===== src/rtl/bus_pkg.sv =====
// Shared types and constants for the two-master split-capable bus arbiter.
package bus_pkg;

    // Arbiter FSM state; encodings are visible on the debug port.
    typedef enum logic [3:0] {
        StIdle = 4'd0,
        StM1   = 4'd1,
        StM2   = 4'd2
    } arb_state_t;

    // Master identifiers, also the bus_sel / split_master encoding.
    localparam logic MID_M1 = 1'b0;
    localparam logic MID_M2 = 1'b1;

endpackage


===== src/rtl/split_tracker.sv =====
// Holds the single split slot: parked master, resume latch, timeout counter and abort pulse.
module split_tracker
    import bus_pkg::*;
#(
    parameter int unsigned SPLIT_TIMEOUT = 256,
    parameter int unsigned CNT_W         = 9
) (
    input  logic clk,
    input  logic rstn,
    input  logic split_set,      // owner was split this cycle (slot known to be free)
    input  logic split_id,       // which master was split
    input  logic regrant,        // parked master is being re-granted this cycle
    input  logic split_done,
    output logic split_pending,
    output logic split_master,
    output logic resume,
    output logic split_abort
);

    localparam logic [CNT_W-1:0] CntLast = CNT_W'(SPLIT_TIMEOUT - 1);

    logic             pending_q, pending_d;
    logic             master_q, master_d;
    logic             resume_q, resume_d;
    logic             abort_q, abort_d;
    logic [CNT_W-1:0] cnt_q, cnt_d;

    // Next-state for the split slot; split_done beats a same-cycle timeout.
    always_comb begin
        pending_d = pending_q;
        master_d  = master_q;
        resume_d  = resume_q;
        cnt_d     = cnt_q;
        abort_d   = 1'b0;
        if (split_set) begin
            pending_d = 1'b1;
            master_d  = split_id;
            resume_d  = 1'b0;
            cnt_d     = '0;
        end else if (pending_q) begin
            if (regrant) begin
                pending_d = 1'b0;
                resume_d  = 1'b0;
                cnt_d     = '0;
            end else if (!resume_q) begin
                if (split_done) begin
                    resume_d = 1'b1;
                end else if (cnt_q == CntLast) begin
                    pending_d = 1'b0;
                    abort_d   = 1'b1;
                    cnt_d     = '0;
                end else begin
                    cnt_d = cnt_q + 1'b1;
                end
            end
        end
    end

    // Split slot registers.
    always_ff @(posedge clk or negedge rstn) begin
        if (!rstn) begin
            pending_q <= 1'b0;
            master_q  <= MID_M1;
            resume_q  <= 1'b0;
            abort_q   <= 1'b0;
            cnt_q     <= '0;
        end else begin
            pending_q <= pending_d;
            master_q  <= master_d;
            resume_q  <= resume_d;
            abort_q   <= abort_d;
            cnt_q     <= cnt_d;
        end
    end

    assign split_pending = pending_q;
    assign split_master  = master_q;
    assign resume        = resume_q;
    assign split_abort   = abort_q;

endmodule


===== src/rtl/bus_arbiter_split.sv =====
// Two-master bus arbiter with registered grants and a single parked split transaction.
module bus_arbiter_split
    import bus_pkg::*;
#(
    parameter int unsigned SPLIT_TIMEOUT = 256,
    parameter int unsigned CNT_W         = 9
) (
    input  logic       clk,
    input  logic       rstn,
    input  logic       m1_req,
    input  logic       m2_req,
    input  logic       s_split,
    input  logic       split_done,
    output logic       m1_grant,
    output logic       m2_grant,
    output logic       bus_sel,
    output logic       split_pending,
    output logic       split_master,
    output logic       split_abort,
    output logic [3:0] arbiter_state
);

    arb_state_t state_q, state_d;
    logic       m1_grant_q, m1_grant_d;
    logic       m2_grant_q, m2_grant_d;
    logic       bus_sel_q, bus_sel_d;

    logic split_set, split_id, regrant, resume;
    logic m1_parked, m2_parked, parked_req;

    // A parked master stays locked out until the slave has reported ready.
    assign m1_parked  = split_pending && !resume && (split_master == MID_M1);
    assign m2_parked  = split_pending && !resume && (split_master == MID_M2);
    assign parked_req = (split_master == MID_M2) ? m2_req : m1_req;

    // Grant decision and owner tracking.
    always_comb begin
        state_d    = state_q;
        m1_grant_d = 1'b0;
        m2_grant_d = 1'b0;
        bus_sel_d  = bus_sel_q;
        split_set  = 1'b0;
        split_id   = MID_M1;
        regrant    = 1'b0;
        case (state_q)
            StIdle: begin
                if (split_pending && resume && parked_req) begin
                    regrant = 1'b1;
                    if (split_master == MID_M2) begin
                        state_d    = StM2;
                        m2_grant_d = 1'b1;
                        bus_sel_d  = MID_M2;
                    end else begin
                        state_d    = StM1;
                        m1_grant_d = 1'b1;
                        bus_sel_d  = MID_M1;
                    end
                end else if (m1_req && !m1_parked) begin
                    state_d    = StM1;
                    m1_grant_d = 1'b1;
                    bus_sel_d  = MID_M1;
                end else if (m2_req && !m2_parked) begin
                    state_d    = StM2;
                    m2_grant_d = 1'b1;
                    bus_sel_d  = MID_M2;
                end
            end
            StM1: begin
                if (s_split && !split_pending) begin
                    split_set = 1'b1;
                    split_id  = MID_M1;
                    state_d   = StIdle;
                end else if (!m1_req) begin
                    state_d = StIdle;
                end else begin
                    m1_grant_d = 1'b1;
                end
            end
            StM2: begin
                if (s_split && !split_pending) begin
                    split_set = 1'b1;
                    split_id  = MID_M2;
                    state_d   = StIdle;
                end else if (!m2_req) begin
                    state_d = StIdle;
                end else begin
                    m2_grant_d = 1'b1;
                end
            end
            default: state_d = StIdle;
        endcase
    end

    // FSM state and registered grant outputs.
    always_ff @(posedge clk or negedge rstn) begin
        if (!rstn) begin
            state_q    <= StIdle;
            m1_grant_q <= 1'b0;
            m2_grant_q <= 1'b0;
            bus_sel_q  <= MID_M1;
        end else begin
            state_q    <= state_d;
            m1_grant_q <= m1_grant_d;
            m2_grant_q <= m2_grant_d;
            bus_sel_q  <= bus_sel_d;
        end
    end

    split_tracker #(
        .SPLIT_TIMEOUT(SPLIT_TIMEOUT),
        .CNT_W        (CNT_W)
    ) u_split_tracker (
        .clk          (clk),
        .rstn         (rstn),
        .split_set    (split_set),
        .split_id     (split_id),
        .regrant      (regrant),
        .split_done   (split_done),
        .split_pending(split_pending),
        .split_master (split_master),
        .resume       (resume),
        .split_abort  (split_abort)
    );

    assign m1_grant      = m1_grant_q;
    assign m2_grant      = m2_grant_q;
    assign bus_sel       = bus_sel_q;
    assign arbiter_state = state_q;

endmodule


===== config.mk =====
export PLATFORM = ihp-sg13g2
export DESIGN_NAME = bus_arbiter_split
export DESIGN_NICKNAME = d
export VERILOG_FILES = /design/src/rtl/bus_pkg.sv /design/src/rtl/split_tracker.sv /design/src/rtl/bus_arbiter_split.sv
export SDC_FILE = /design/constraint.sdc
export NUM_CORES = 1
export LEC_CHECK = 0
export ABC_AREA = 0
export BUFFER_PORTS_ARGS = -buffer_cell sg13g2_buf_4
export CAP_MARGIN = 30
export CORE_AREA = 25 25 88 91
export DETAILED_ROUTE_END_ITERATION = 7
export DIE_AREA = 0 0 113 116
export GPL_TIMING_DRIVEN = 0
export PLACE_DENSITY_LB_ADDON = 0.3
export SLEW_MARGIN = 20
export SYNTH_ARGS = -nofsm -noshare
export SYNTH_HDL_FRONTEND = slang
export SYNTH_SLANG_ARGS = --single-unit

===== constraint.sdc =====
create_clock -name clk -period 1.4 [get_ports clk]
set_clock_uncertainty 0.1 [all_clocks]
set_input_delay 0.07 -clock clk [delete_from_list [all_inputs] [get_ports clk]]
set_output_delay 0.07 -clock clk [all_outputs]
set_load 0.1 [all_outputs]

# Word-level counts from Yosys, hierarchy flattened
# Cells that the tools add are included.
[classes]
n_reduce_logical = 19
muxes = 54
bitwise_logic = 1
n_eq_ne = 8
addsub = 1
[op_table]
columns = ["operator", "n"]
rows = [
  ["$mux W9", 6],
  ["$mux W1", 37],
  ["$mux W4", 7],
  ["$pmux W4 S3", 1],
  ["$add A9 B1 Y9 const B", 1],
  ["$eq A9 B8 Y1 const B", 1],
  ["$ne A3 B3 Y1 const B", 3],
  ["$logic_and A1 B1 Y1", 8],
  ["$reduce_and A3 Y1", 2],
  ["$eq A4 B1 Y1 const B", 1],
  ["$eq A4 B2 Y1 const B", 1],
  ["$logic_not A1 Y1", 4],
  ["$logic_not A4 Y1", 1],
  ["$ne A4 B4 Y1 const B", 1],
  ["$pmux W1 S2", 2],
  ["$ne A3 B1 Y1 const B", 1],
  ["$reduce_bool A3 Y1", 1],
  ["$mux W2", 1],
  ["$reduce_and A2 Y1", 1],
  ["$reduce_bool A2 Y1", 1],
  ["$reduce_or A2 Y1", 1],
  ["$not A1 Y1", 1],
]
[totals]
regBits = 20
wordCells = 92
out_inout_bits = 10
input_bits = 6

# Depth between registers and ports, before layout
# Gate-level depths: netlist of the first run.
[depth]
word_depth = 9
depth_mapped = 6
ltp_nobuf = 4

# Modules after synthesis
# From an unflattened synthesis of the first run, not the netlist that was laid out.
[hier_totals]
hier_cells = 119
hier_area_um2 = 1845.2
[modules_own_cells]
columns = ["module", "seq_area_each_um2", "cells_each", "area_each_um2", "n_inst"]
rows = [
  ["split_tracker", 636.9, 82, 1297.3, 1],
  ["bus_arbiter_split", 244.9, 37, 547.9, 1],
]

# Worst setup path before layout of the first run
# No wires, ideal clock.
[synth_timing]
path_kind = "register to register"
from = "register u_split_tracker.master_q, in the netlist u_split_tracker.split_master"
to = "register u_split_tracker.cnt_q[8]"
period_less_slack_ns = 1.334
setup_time_ns = 0.129
path_slack_ns = 0.066
n_path_buf = 2
t_arrival_ns = 1.106
stages_incl_launch_ff = 7
required_ns = 1.171
cell_sequence = "dfrbpq_1 buf_8 mux2_1 nand3_1 o21ai_1 buf_4 nor3_1"
[synth_between]
elab_chain_cells = 7
elab_cells_between_ends = 10
classes_between = "2 x eq/ne; 6 x mux; 2 x reduce/logical"
[synth_rtl]
columns = ["element", "line_no", "text"]
rows = [
  ["start, declared", "split_tracker.sv:23", "logic master_q, master_d;"],
  ["start signal, assigned", "split_tracker.sv:69", "master_q <= master_d;"],
  ["$mux W1 (*)", "bus_arbiter_split.sv:34", "assign parked_req = (split_master == MID_M2) ? m2_req : m1_req;"],
  ["$logic_and A1 B1 Y1 (*)", "bus_arbiter_split.sv:47", "if (split_pending && resume && parked_req) begin"],
  ["$mux W1 (*)", "bus_arbiter_split.sv:47", ""],
  ["$mux W1 (*)", "bus_arbiter_split.sv:45", "case (state_q)"],
  ["$mux W9", "split_tracker.sv:41", "if (regrant) begin"],
  ["$mux W9", "split_tracker.sv:40", "end else if (pending_q) begin"],
  ["$mux W9", "split_tracker.sv:35", "if (split_set) begin"],
  ["end signal, assigned", "split_tracker.sv:72", "cnt_q <= cnt_d;"],
  ["end, declared", "split_tracker.sv:26", "logic [CNT_W-1:0] cnt_q, cnt_d;"],
]
# Mark *: on every way between the ends. The rest lies on a longest branch, timed or not. The select of a mux whose other input is x is not followed.
# A chain may end at the register's enable or synchronous reset.

# Final worst setup path of the first run
[layout_timing]
from = "input port s_split"
to = "register u_split_tracker.cnt_q[8]"
[layout_between]
elab_chain_cells = 5
elab_cells_between_ends = 8
classes_between = "2 x eq/ne; 3 x mux; 3 x reduce/logical"
[layout_rtl]
columns = ["element", "line_no", "text"]
rows = [
  ["start, declared", "bus_arbiter_split.sv:12", "input logic s_split,"],
  ["$logic_and A1 B1 Y1 (*)", "bus_arbiter_split.sv:69, bus_arbiter_split.sv:80", ""],
  ["$mux W1 (*)", "bus_arbiter_split.sv:69, bus_arbiter_split.sv:80", ""],
  ["$mux W1 (*)", "--", ""],
  ["$ne A3 B3 Y1 (no source line), or another cell as far along", "--", ""],
  ["$reduce_and A3 Y1 (no source line)", "--", ""],
]
# Mark *: on every way between the ends. The rest lies on a longest branch, timed or not.

==> impl_metrics.ini, run 1 <==
[outcome]
status = completed

[floorplan]
die_x_um = 113
n_tap_cell = 0
die_y_um = 116
core_area_mm2 = 0.00401
ioPinCount = 16
rows = 17
start_util_pct = 41.9
fp.dieArea_mm2 = 0.0131

[pwr]
power_switching_uw = 659
netSwitchingFraction_pct = 36.5
leakagePower_nw = 132
p_per_area_mw_per_mm2 = 890
internal-power_mw = 1.15
p_clk_share_pct = 10.5
ir_drop_v = 0.00519
power_frac_comb_pct = 38.3
p_seq_share_pct = 51.2

[drt]
detail_route.vias_per_cell = 5.75
wl_um = 2750
drt_pre_antenna_iters = 3
drc = 0
drt-metal2-wl_um = 1600
vias = 736
wl_metal3_um = 1130
dr_wl_metal4_um = 21
post_drt_wl_per_cell_um = 21.4
antenna_left = 0
drt_iter0_drc = 65
top_layer = Metal4

[global_route]
grt.total_usage_pct = 3.24
grt_overflow_total = 0
grt_pass1_wl_um = 4720
grt_pass1_vias = 799
grt_antenna_before_repair = 0
grt_max_degree = 9

[clock_tree]
clock_latency_ps = 190
clock_path_buffers = 2
cts_buffers = 5
clk_pin_slew_ps = 70
cts_tree = built
clock_sinks = 18
root_buffer = buf_2
htreeDepth = 2
post_cts_resized = 0

[setup_path]
cp-start-kind = primary input
crit_arrival_ps = 1250
critPathKind = in -> reg
worstPathRequired_ps = 1360
cp-end-kind = register
critPathMaxFanout = 8

[synth]
yosysTopAreaCellShare_pct = 52.4
synth-compound-area-share_pct = 10.2
synth_area_leader_cell = dfrbpq_1
syn-instance-count = 99
syn_area_mm2 = 0.00168
ys_seq_area_share_pct = 52.4
postSynthAreaPerCell_um2 = 17.0
synth_comb_area_leader = simple AND/OR/NAND/NOR gates
synthTopCellsByArea = dfrbpq_1 (52%), xnor2_1 (6.9%), nor2_1 (5.2%)
ys_ff_latch = 18
yosys_warnings = 1
synthMuxAreaShare_pct = 1.08
ys_types = 25
synth-xor-area-share_pct = 7.77
synthSimpleGateAreaFrac_pct = 21.8

[cells_and_area]
antennaDiodeCount = 0
final_cell_mix = dfrbpq_1 (18), buf_4 (14), nor2_1 (12)
final_common_cell = dfrbpq_1
synthToLayoutAreaGrowth_pct = 20.6
final_nets = 134
layout-drive-gt1-share_pct = 18.0

[timing]
min_period_ps = 1280
slew_headroom_pct = 89.8
period_share_pct = 91.5
worst_pin_slew_ps = 256
hold_violations = 0
rsz0062_at_grt = no
drv_slew = 0
tns_ps = 0
max_freq_ghz = 0.781
setup_violations = 0
drv_fanout = 0
worst_hold_slack_ps = 16.4

[run]
cap_violations = 0

[placement]
hpwl_um = 2060
gp_congestion = 0.473
port_buffers = 13

[hold_path]
hp-class = in -> reg
## flip-flops by register name, summed over array words and instances (netlist names)
name	count
u_split_tracker.split_abort	1
u_split_tracker.resume	1
u_split_tracker.split_master	1
u_split_tracker.cnt_q	9
u_split_tracker.split_pending	1
m1_grant	1
arbiter_state	2
m2_grant	1
bus_sel	1
## per-stage QoR
step	worst slack [ps]	instance area [um2]	utilization, %	power [mW]	cells
detailed placement	154	1910	47.6	1.63	117
CTS	121	2030	50.6	1.82	128
finish	119	2030	50.6	1.81	128
global placement	346	1880	46.8	1.60	113
floorplan	65.6	1690	-	1.44	100
global route	2.54	2030	50.6	1.91	128
## area by class of cell
class	count	area, um2
inverter	8	43.5
multi-input combinational	67	688
tie	2	14.5
buffer	5	61.7
fill	242	1980
clock buffer	5	45.4
sequential	18	882
timing repair buffer	21	283
clock inverter	2	10.9
## cells in the mapped netlist
library cell,number
a21o_1,1
a21oi_1,7
a221oi_1,1
and3_1,1
buf_1,2
buf_2,1
buf_4,1
buf_8,1
dfrbpq_1,18
inv_1,8
mux2_1,1
nand2_1,4
nand2b_1,3
nand3_1,4
nand3b_1,1
nand4_1,3
nor2_1,12
nor2b_1,3
nor3_1,4
nor4_1,2
nor4_2,2
o21ai_1,9
tielo,1
xnor2_1,8
xor2_1,1
## timing repair
action,4_1_cts,5_1_grt
hold endpoints to repair,7,0
setup buffers,0,0
hold buffers,4,0
## path summary, 6_finish.rpt
kind                                            end                           from  slack, ps  cells after the start
setup / recovery           u_split_tracker.cnt_q[8]                        s_split        120                      8
hold / removal               u_split_tracker.resume                     split_done         20                      3
setup reg to reg           u_split_tracker.cnt_q[8]  u_split_tracker.split_pending        170                      6
hold reg to reg            u_split_tracker.cnt_q[8]       u_split_tracker.cnt_q[8]        190                      2
max in group asynchronous  u_split_tracker.cnt_q[5]                           rstn        570                      3
min in group asynchronous  u_split_tracker.cnt_q[8]                           rstn        340                      2
## worst max-delay path, cell delays in order
cell and delay, ps:
dlygate4sd3_1 350, buf_4 90, nor2b_1 190, nand2_1 120, o21ai_1 60, buf_4 120
buf_1 160, nor3_1 80
## power by group through the flow
stage	logic, mW	registers (mW)	clock network (mW)
global route	0.747	0.937	0.222
finish	0.692	0.925	0.189
detailed placement	0.691	0.938	0
global placement	0.670	0.934	0
CTS	0.700	0.927	0.194
floorplan	0.259	1.18	0
## logic make-up (layout without fill, tap and decap cells)
family                 Yosys count  in the layout
AND/OR/NAND/NOR                 39             39
AO/OA/AOI/OAI                   18             18
flip-flops                      18             18
buffers and inverters           13             41
XOR/XNOR                         9              9
other                            1              2
multiplexers                     1              1
## routing by layer
layer	GRT usage, %	vias to the layer above
Metal1	-	403
Metal2	8.44	326
Metal3	4.87	7
Metal4	0	0
Metal5	0	-
No activity file was read; power rests on OpenSTA's default activity.
==> inputs of run 2 (changes only) <==
--- a/config.mk
+++ b/config.mk
@@ -8,6 +8,8 @@
 export ABC_AREA = 0
 export BUFFER_PORTS_ARGS = -buffer_cell sg13g2_buf_4
 export CAP_MARGIN = 30
+export CELL_PAD_IN_SITES_DETAIL_PLACEMENT = 1
+export CELL_PAD_IN_SITES_GLOBAL_PLACEMENT = 1
 export CORE_AREA = 25 25 88 91
 export DETAILED_ROUTE_END_ITERATION = 7
 export DIE_AREA = 0 0 113 116
==> constraint.sdc (replaced) <==
create_clock -name clk -period 1.4 [get_ports clk]
set_clock_uncertainty 0.1 [all_clocks]
set_input_delay 0.07 -clock clk [delete_from_list [all_inputs] [get_ports clk]]
set_output_delay 0.07 -clock clk [all_outputs]
set_load 0.05 [all_outputs]
==> run 2 against run 1 <==
Against the previous run: non-clock buffer count stayed put; total power is 6.7% lower; core utilization is 0.091 points lower; final area is 0.18% lower; register-to-register slack worse by 20 ps; clock power hardly changed; wire length is 13% higher; global-route usage is 0.42 points higher.
==> impl_metrics.ini, run 2 (same netlist as run 1, synthesis figures left out) <==
[pwr]
power_frac_comb_pct = 33.5
p_clk_share_pct = 11.1
leakagePower_nw = 122
internal-power_mw = 1.15
power_switching_uw = 534
p_per_area_mw_per_mm2 = 832
ir_drop_v = 0.00361
netSwitchingFraction_pct = 31.7
p_seq_share_pct = 55.3

[placement]
hpwl_um = 2380
gp_congestion = 0.472
port_buffers = 13

[cells_and_area]
final_cell_mix = dfrbpq_1 (18), buf_4 (14), nor2_1 (12)
utilization_pct = 50.5
register_area_um2 = 882
antennaDiodeCount = 0
synthToLayoutAreaGrowth_pct = 20.4
final_nets = 134
final_common_cell = dfrbpq_1
multi_input_area_um2 = 691
layout-drive-gt1-share_pct = 19.5
largest_register = u_split_tracker.cnt_q
largest_reg_flops = 9
n_fill_cell = 276

[timing]
period_share_pct = 89.4
rsz0062_at_grt = no
hold_violations = 0
drv_fanout = 0
worst_pin_slew_ps = 276
drv_slew = 0
min_period_ps = 1250
tns_ps = 0
max_freq_ghz = 0.799
slew_headroom_pct = 89.0
setup_violations = 0

[drt]
detail_route.vias_per_cell = 5.91
drt_iter0_drc = 37
wl_um = 3110
wl_metal3_um = 1280
drt-metal2-wl_um = 1780
dr_wl_metal4_um = 46
vias = 757
antenna_left = 0
drc = 0
drt_pre_antenna_iters = 4
post_drt_wl_per_cell_um = 24.3

[clock_tree]
clock_latency_ps = 190
cts_setup_buffers = 0
htreeDepth = 2
clk_pin_slew_ps = 60
cts_buffers = 5
clock_sinks = 18
clock_path_buffers = 2
cts_tree = built
root_buffer = buf_2

[floorplan]
ioPinCount = 16
start_util_pct = 41.9
core_area_mm2 = 0.00401
n_tap_cell = 0
fp.dieArea_mm2 = 0.0131
die_y_um = 116
rows = 17
die_x_um = 113

[global_route]
grt_max_degree = 9
grt.total_usage_pct = 3.66
grt_antenna_before_repair = 0
grt_overflow_total = 0
grt_pass1_wl_um = 5190
grt_pass1_vias = 812

[setup_path]
cp-start-kind = register
critPathTopFamily = simple AND/OR/NAND/NOR gates
rr_startpoint = u_split_tracker.split_pending
critPathSlowestCell = dfrbpq_1
worstPathRequired_ps = 1370
ff2ff_setup_slack_ps = 150
crit_buf_inv = 2
worstPathCellList = nand2b_1 -> buf_2 -> buf_1 -> nor4_2 -> and3_1 -> nor3_1
critPathKind = reg -> reg
crit_path_max_incr_delay_ps = 280
crit_arrival_ps = 1220
rr_endpoint = u_split_tracker.cnt_q[8]
cp-end-kind = register
critPathMaxFanout = 8
reg2reg_depth = 6
startpoint = u_split_tracker.split_pending

[hold_path]
hold_path_end = u_split_tracker.resume
min_from = split_done
hp-class = in -> reg
hold_path_depth = 3

[run]
cap_violations = 0

[outcome]
status = completed
run 2: cell types whose count changed in the layout (fill, tap and decap cells not counted), sizes merged:
cell / before / now
buf: 27 / 28
dlygate4sd3: 4 / 3
run 2: power groups by stage:
stage          Sequential, mW  Combinational, mW  Clock, mW
6_report                0.932              0.565      0.188
2_1_floorplan            1.04              0.251          0
5_1_grt                 0.944              0.623      0.225
3_5_place_dp            0.943              0.552          0
4_1_cts                 0.930              0.564      0.198
3_3_place_gp            0.937              0.531          0
run 2: routing by layer:
layer	vias up	GRT usage (%)	share of wire [%]
Metal5	-	0	0
Metal4	0	0	1.5
Metal3	10	5.57	41
Metal2	347	9.46	57
Metal1	400	-	-
run 2: layout make-up:
class / instances / area share, %
Clock buffer: 5 / 2.24
Timing Repair Buffer: 21 / 13.6
Sequential cell: 18 / 43.5
Tie cell: 2 / 0.717
Inverter: 8 / 2.15
Buffer: 5 / 3.05
Clock inverter: 2 / 0.538
Multi-Input combinational cell: 67 / 34.1
run 2: worst min-delay path, cell delays in order:
cell     delay (ps)
buf_4            70
a21oi_1          80
a21oi_1          70
run 2: worst max-delay path by stage:
stage | endpoint | cells after the start | slack [ps]
floorplan | u_split_tracker.cnt_q[8] | 6 | 260
global placement | u_split_tracker.cnt_q[8] | 5 | 330
detailed placement | u_split_tracker.cnt_q[3] | 6 | 110
CTS | u_split_tracker.cnt_q[8] | 6 | 80
global route | u_split_tracker.cnt_q[8] | 6 | 70
finish | u_split_tracker.cnt_q[8] | 6 | 150
run 2: through the flow:
stage | setup WS [ps] | area [um2] | power [mW] | instances | hold WS, ps
3_5_place_dp | 111 | 1910 | 1.49 | 118 | 171
5_1_grt | 65.6 | 2020 | 1.79 | 128 | 2.57
3_3_place_gp | 335 | 1880 | 1.47 | 113 | 173
6_report | 148 | 2020 | 1.68 | 128 | 19.0
2_1_floorplan | 259 | 1690 | 1.29 | 100 | 67.0
4_1_cts | 79.6 | 2020 | 1.69 | 128 | 14.6
run 2: timing repair:
item,4_1_cts,5_1_grt
hold endpoints to repair,6,0
resized for setup,0,2
hold buffers,3,0
endpoints found under the setup margin,0,8
==> inputs of run 3 (changes only) <==
--- a/config.mk
+++ b/config.mk
@@ -13,9 +13,7 @@
 export CORE_AREA = 25 25 88 91
 export DETAILED_ROUTE_END_ITERATION = 7
 export DIE_AREA = 0 0 113 116
-export GPL_TIMING_DRIVEN = 0
 export PLACE_DENSITY_LB_ADDON = 0.3
-export SLEW_MARGIN = 20
 export SYNTH_ARGS = -nofsm -noshare
 export SYNTH_HDL_FRONTEND = slang
 export SYNTH_SLANG_ARGS = --single-unit
==> run 3 against run 2 <==
Against the previous run: setup slack gained 77 ps; wire length shrank 2.5%; sequential power shrank 0.6%; die area is the same.
==> impl_metrics.ini, run 3 (same netlist as run 1, synthesis figures left out) <==
[timing]
worst_pin_slew_ps = 264
worst_hold_slack_ps = 15.4
hold_violations = 0
max_freq_ghz = 0.851
period_share_pct = 83.9
drv_slew = 0
drv_fanout = 0
setup_violations = 0
rsz0062_at_grt = no
slew_headroom_pct = 89.5
min_period_ps = 1170
tns_ps = 0

[placement]
hpwl_um = 2340
gp_congestion = 0.470
port_buffers = 13

[global_route]
grt_pass1_vias = 830
grt_overflow_total = 0
grt_antenna_before_repair = 0
grt_pass1_wl_um = 5050
grt_max_degree = 9
grt.total_usage_pct = 3.55

[drt]
vias = 734
wl_um = 3030
detail_route.vias_per_cell = 5.78
drc = 0
drt_pre_antenna_iters = 2
post_drt_wl_per_cell_um = 23.9
antenna_left = 0
drt_iter0_drc = 49

[cells_and_area]
final_cell_mix = dfrbpq_1 (18), buf_4 (13), nor2_1 (12)
antennaDiodeCount = 0
final_nets = 133
largest_reg_flops = 9
synthToLayoutAreaGrowth_pct = 18.7
largest_register = u_split_tracker.cnt_q
layout-drive-gt1-share_pct = 15.7
final_common_cell = dfrbpq_1

[clock_tree]
cts_tree = built
htreeDepth = 2
clock_sinks = 18
clock_latency_ps = 200
clock_path_buffers = 2
root_buffer = buf_2
cts_buffers = 5
clk_pin_slew_ps = 50

[floorplan]
die_x_um = 113
start_util_pct = 41.9
ioPinCount = 16
rows = 17
core_area_mm2 = 0.00401
fp.dieArea_mm2 = 0.0131
die_y_um = 116
n_tap_cell = 0

[run]
cap_violations = 0

[setup_path]
worstPathRequired_ps = 1390
crit_arrival_ps = 1160
critPathKind = reg -> reg
critPathMaxFanout = 8
cp-end-kind = register
cp-start-kind = register

[pwr]
total_power_mw = 1.65
leakagePower_nw = 123
ir_drop_v = 0.00402
p_per_area_mw_per_mm2 = 828

[outcome]
status = completed

[hold_path]
hp-class = in -> reg
## run 3: changes by cell type in the layout (fill, tap and decap cells not counted), sizes merged
cell,change
buf,-2
dlygate4sd3,+1
## run 3: worst max-delay path: stages, from the launching register on
cell and delay, ps:
dfrbpq_1 260, nand2b_1 270, buf_1 150, nor3_1 130, xnor2_1 120, nor2_1 40
## run 3: final cells by class
type | instances | area, um2
fill | 281 | 2010
sequential | 18 | 882
multi-input combinational | 67 | 688
timing repair buffer | 25 | 312
clock buffer | 5 | 45.4
inverter | 8 | 43.5
tie | 2 | 14.5
clock inverter | 2 | 10.9
## run 3: worst paths after layout
check / to / start / slack [ps] / cells past startpoint
setup reg to reg: u_split_tracker.cnt_q[3] / u_split_tracker.split_pending / 230 / 5
hold reg to reg: u_split_tracker.cnt_q[8] / u_split_tracker.cnt_q[8] / 200 / 2
setup / recovery: u_split_tracker.cnt_q[3] / u_split_tracker.split_pending / 230 / 5
hold / removal: u_split_tracker.cnt_q[0] / split_done / 20 / 4
max in group asynchronous: arbiter_state[1] / rstn / 570 / 3
min in group asynchronous: u_split_tracker.cnt_q[1] / rstn / 340 / 2
## run 3: report_power, final
part           internal (mW)  switching [mW]  total (mW)
clock                 0.0752           0.116       0.191
combinational          0.202           0.333       0.535
sequential             0.847          0.0791       0.926
## run 3: through the flow
step,util (%),setup WS (ps),area (um2),instances
3_5_place_dp,46.4,136,1860,114
4_1_cts,49.0,124,1970,124
5_1_grt,49.8,76.1,2000,127
2_1_floorplan,-,259,1690,100
3_3_place_gp,46.4,228,1860,114
6_report,49.8,225,2000,127
## run 3: timing repair
item | in CTS | in global routing
setup endpoints to repair | 0 | 5
setup buffers | 0 | 2
endpoints found under the hold margin | 10 | 1
resized for setup | 0 | 0
hold buffers | 3 | 1
## run 3: metal layers
metal	vias up	GRT usage, %	wire length [um]
Metal5	-	0	0
Metal4	0	0	0
Metal3	0	5.46	1290
Metal2	334	9.11	1740
Metal1	400	-	-
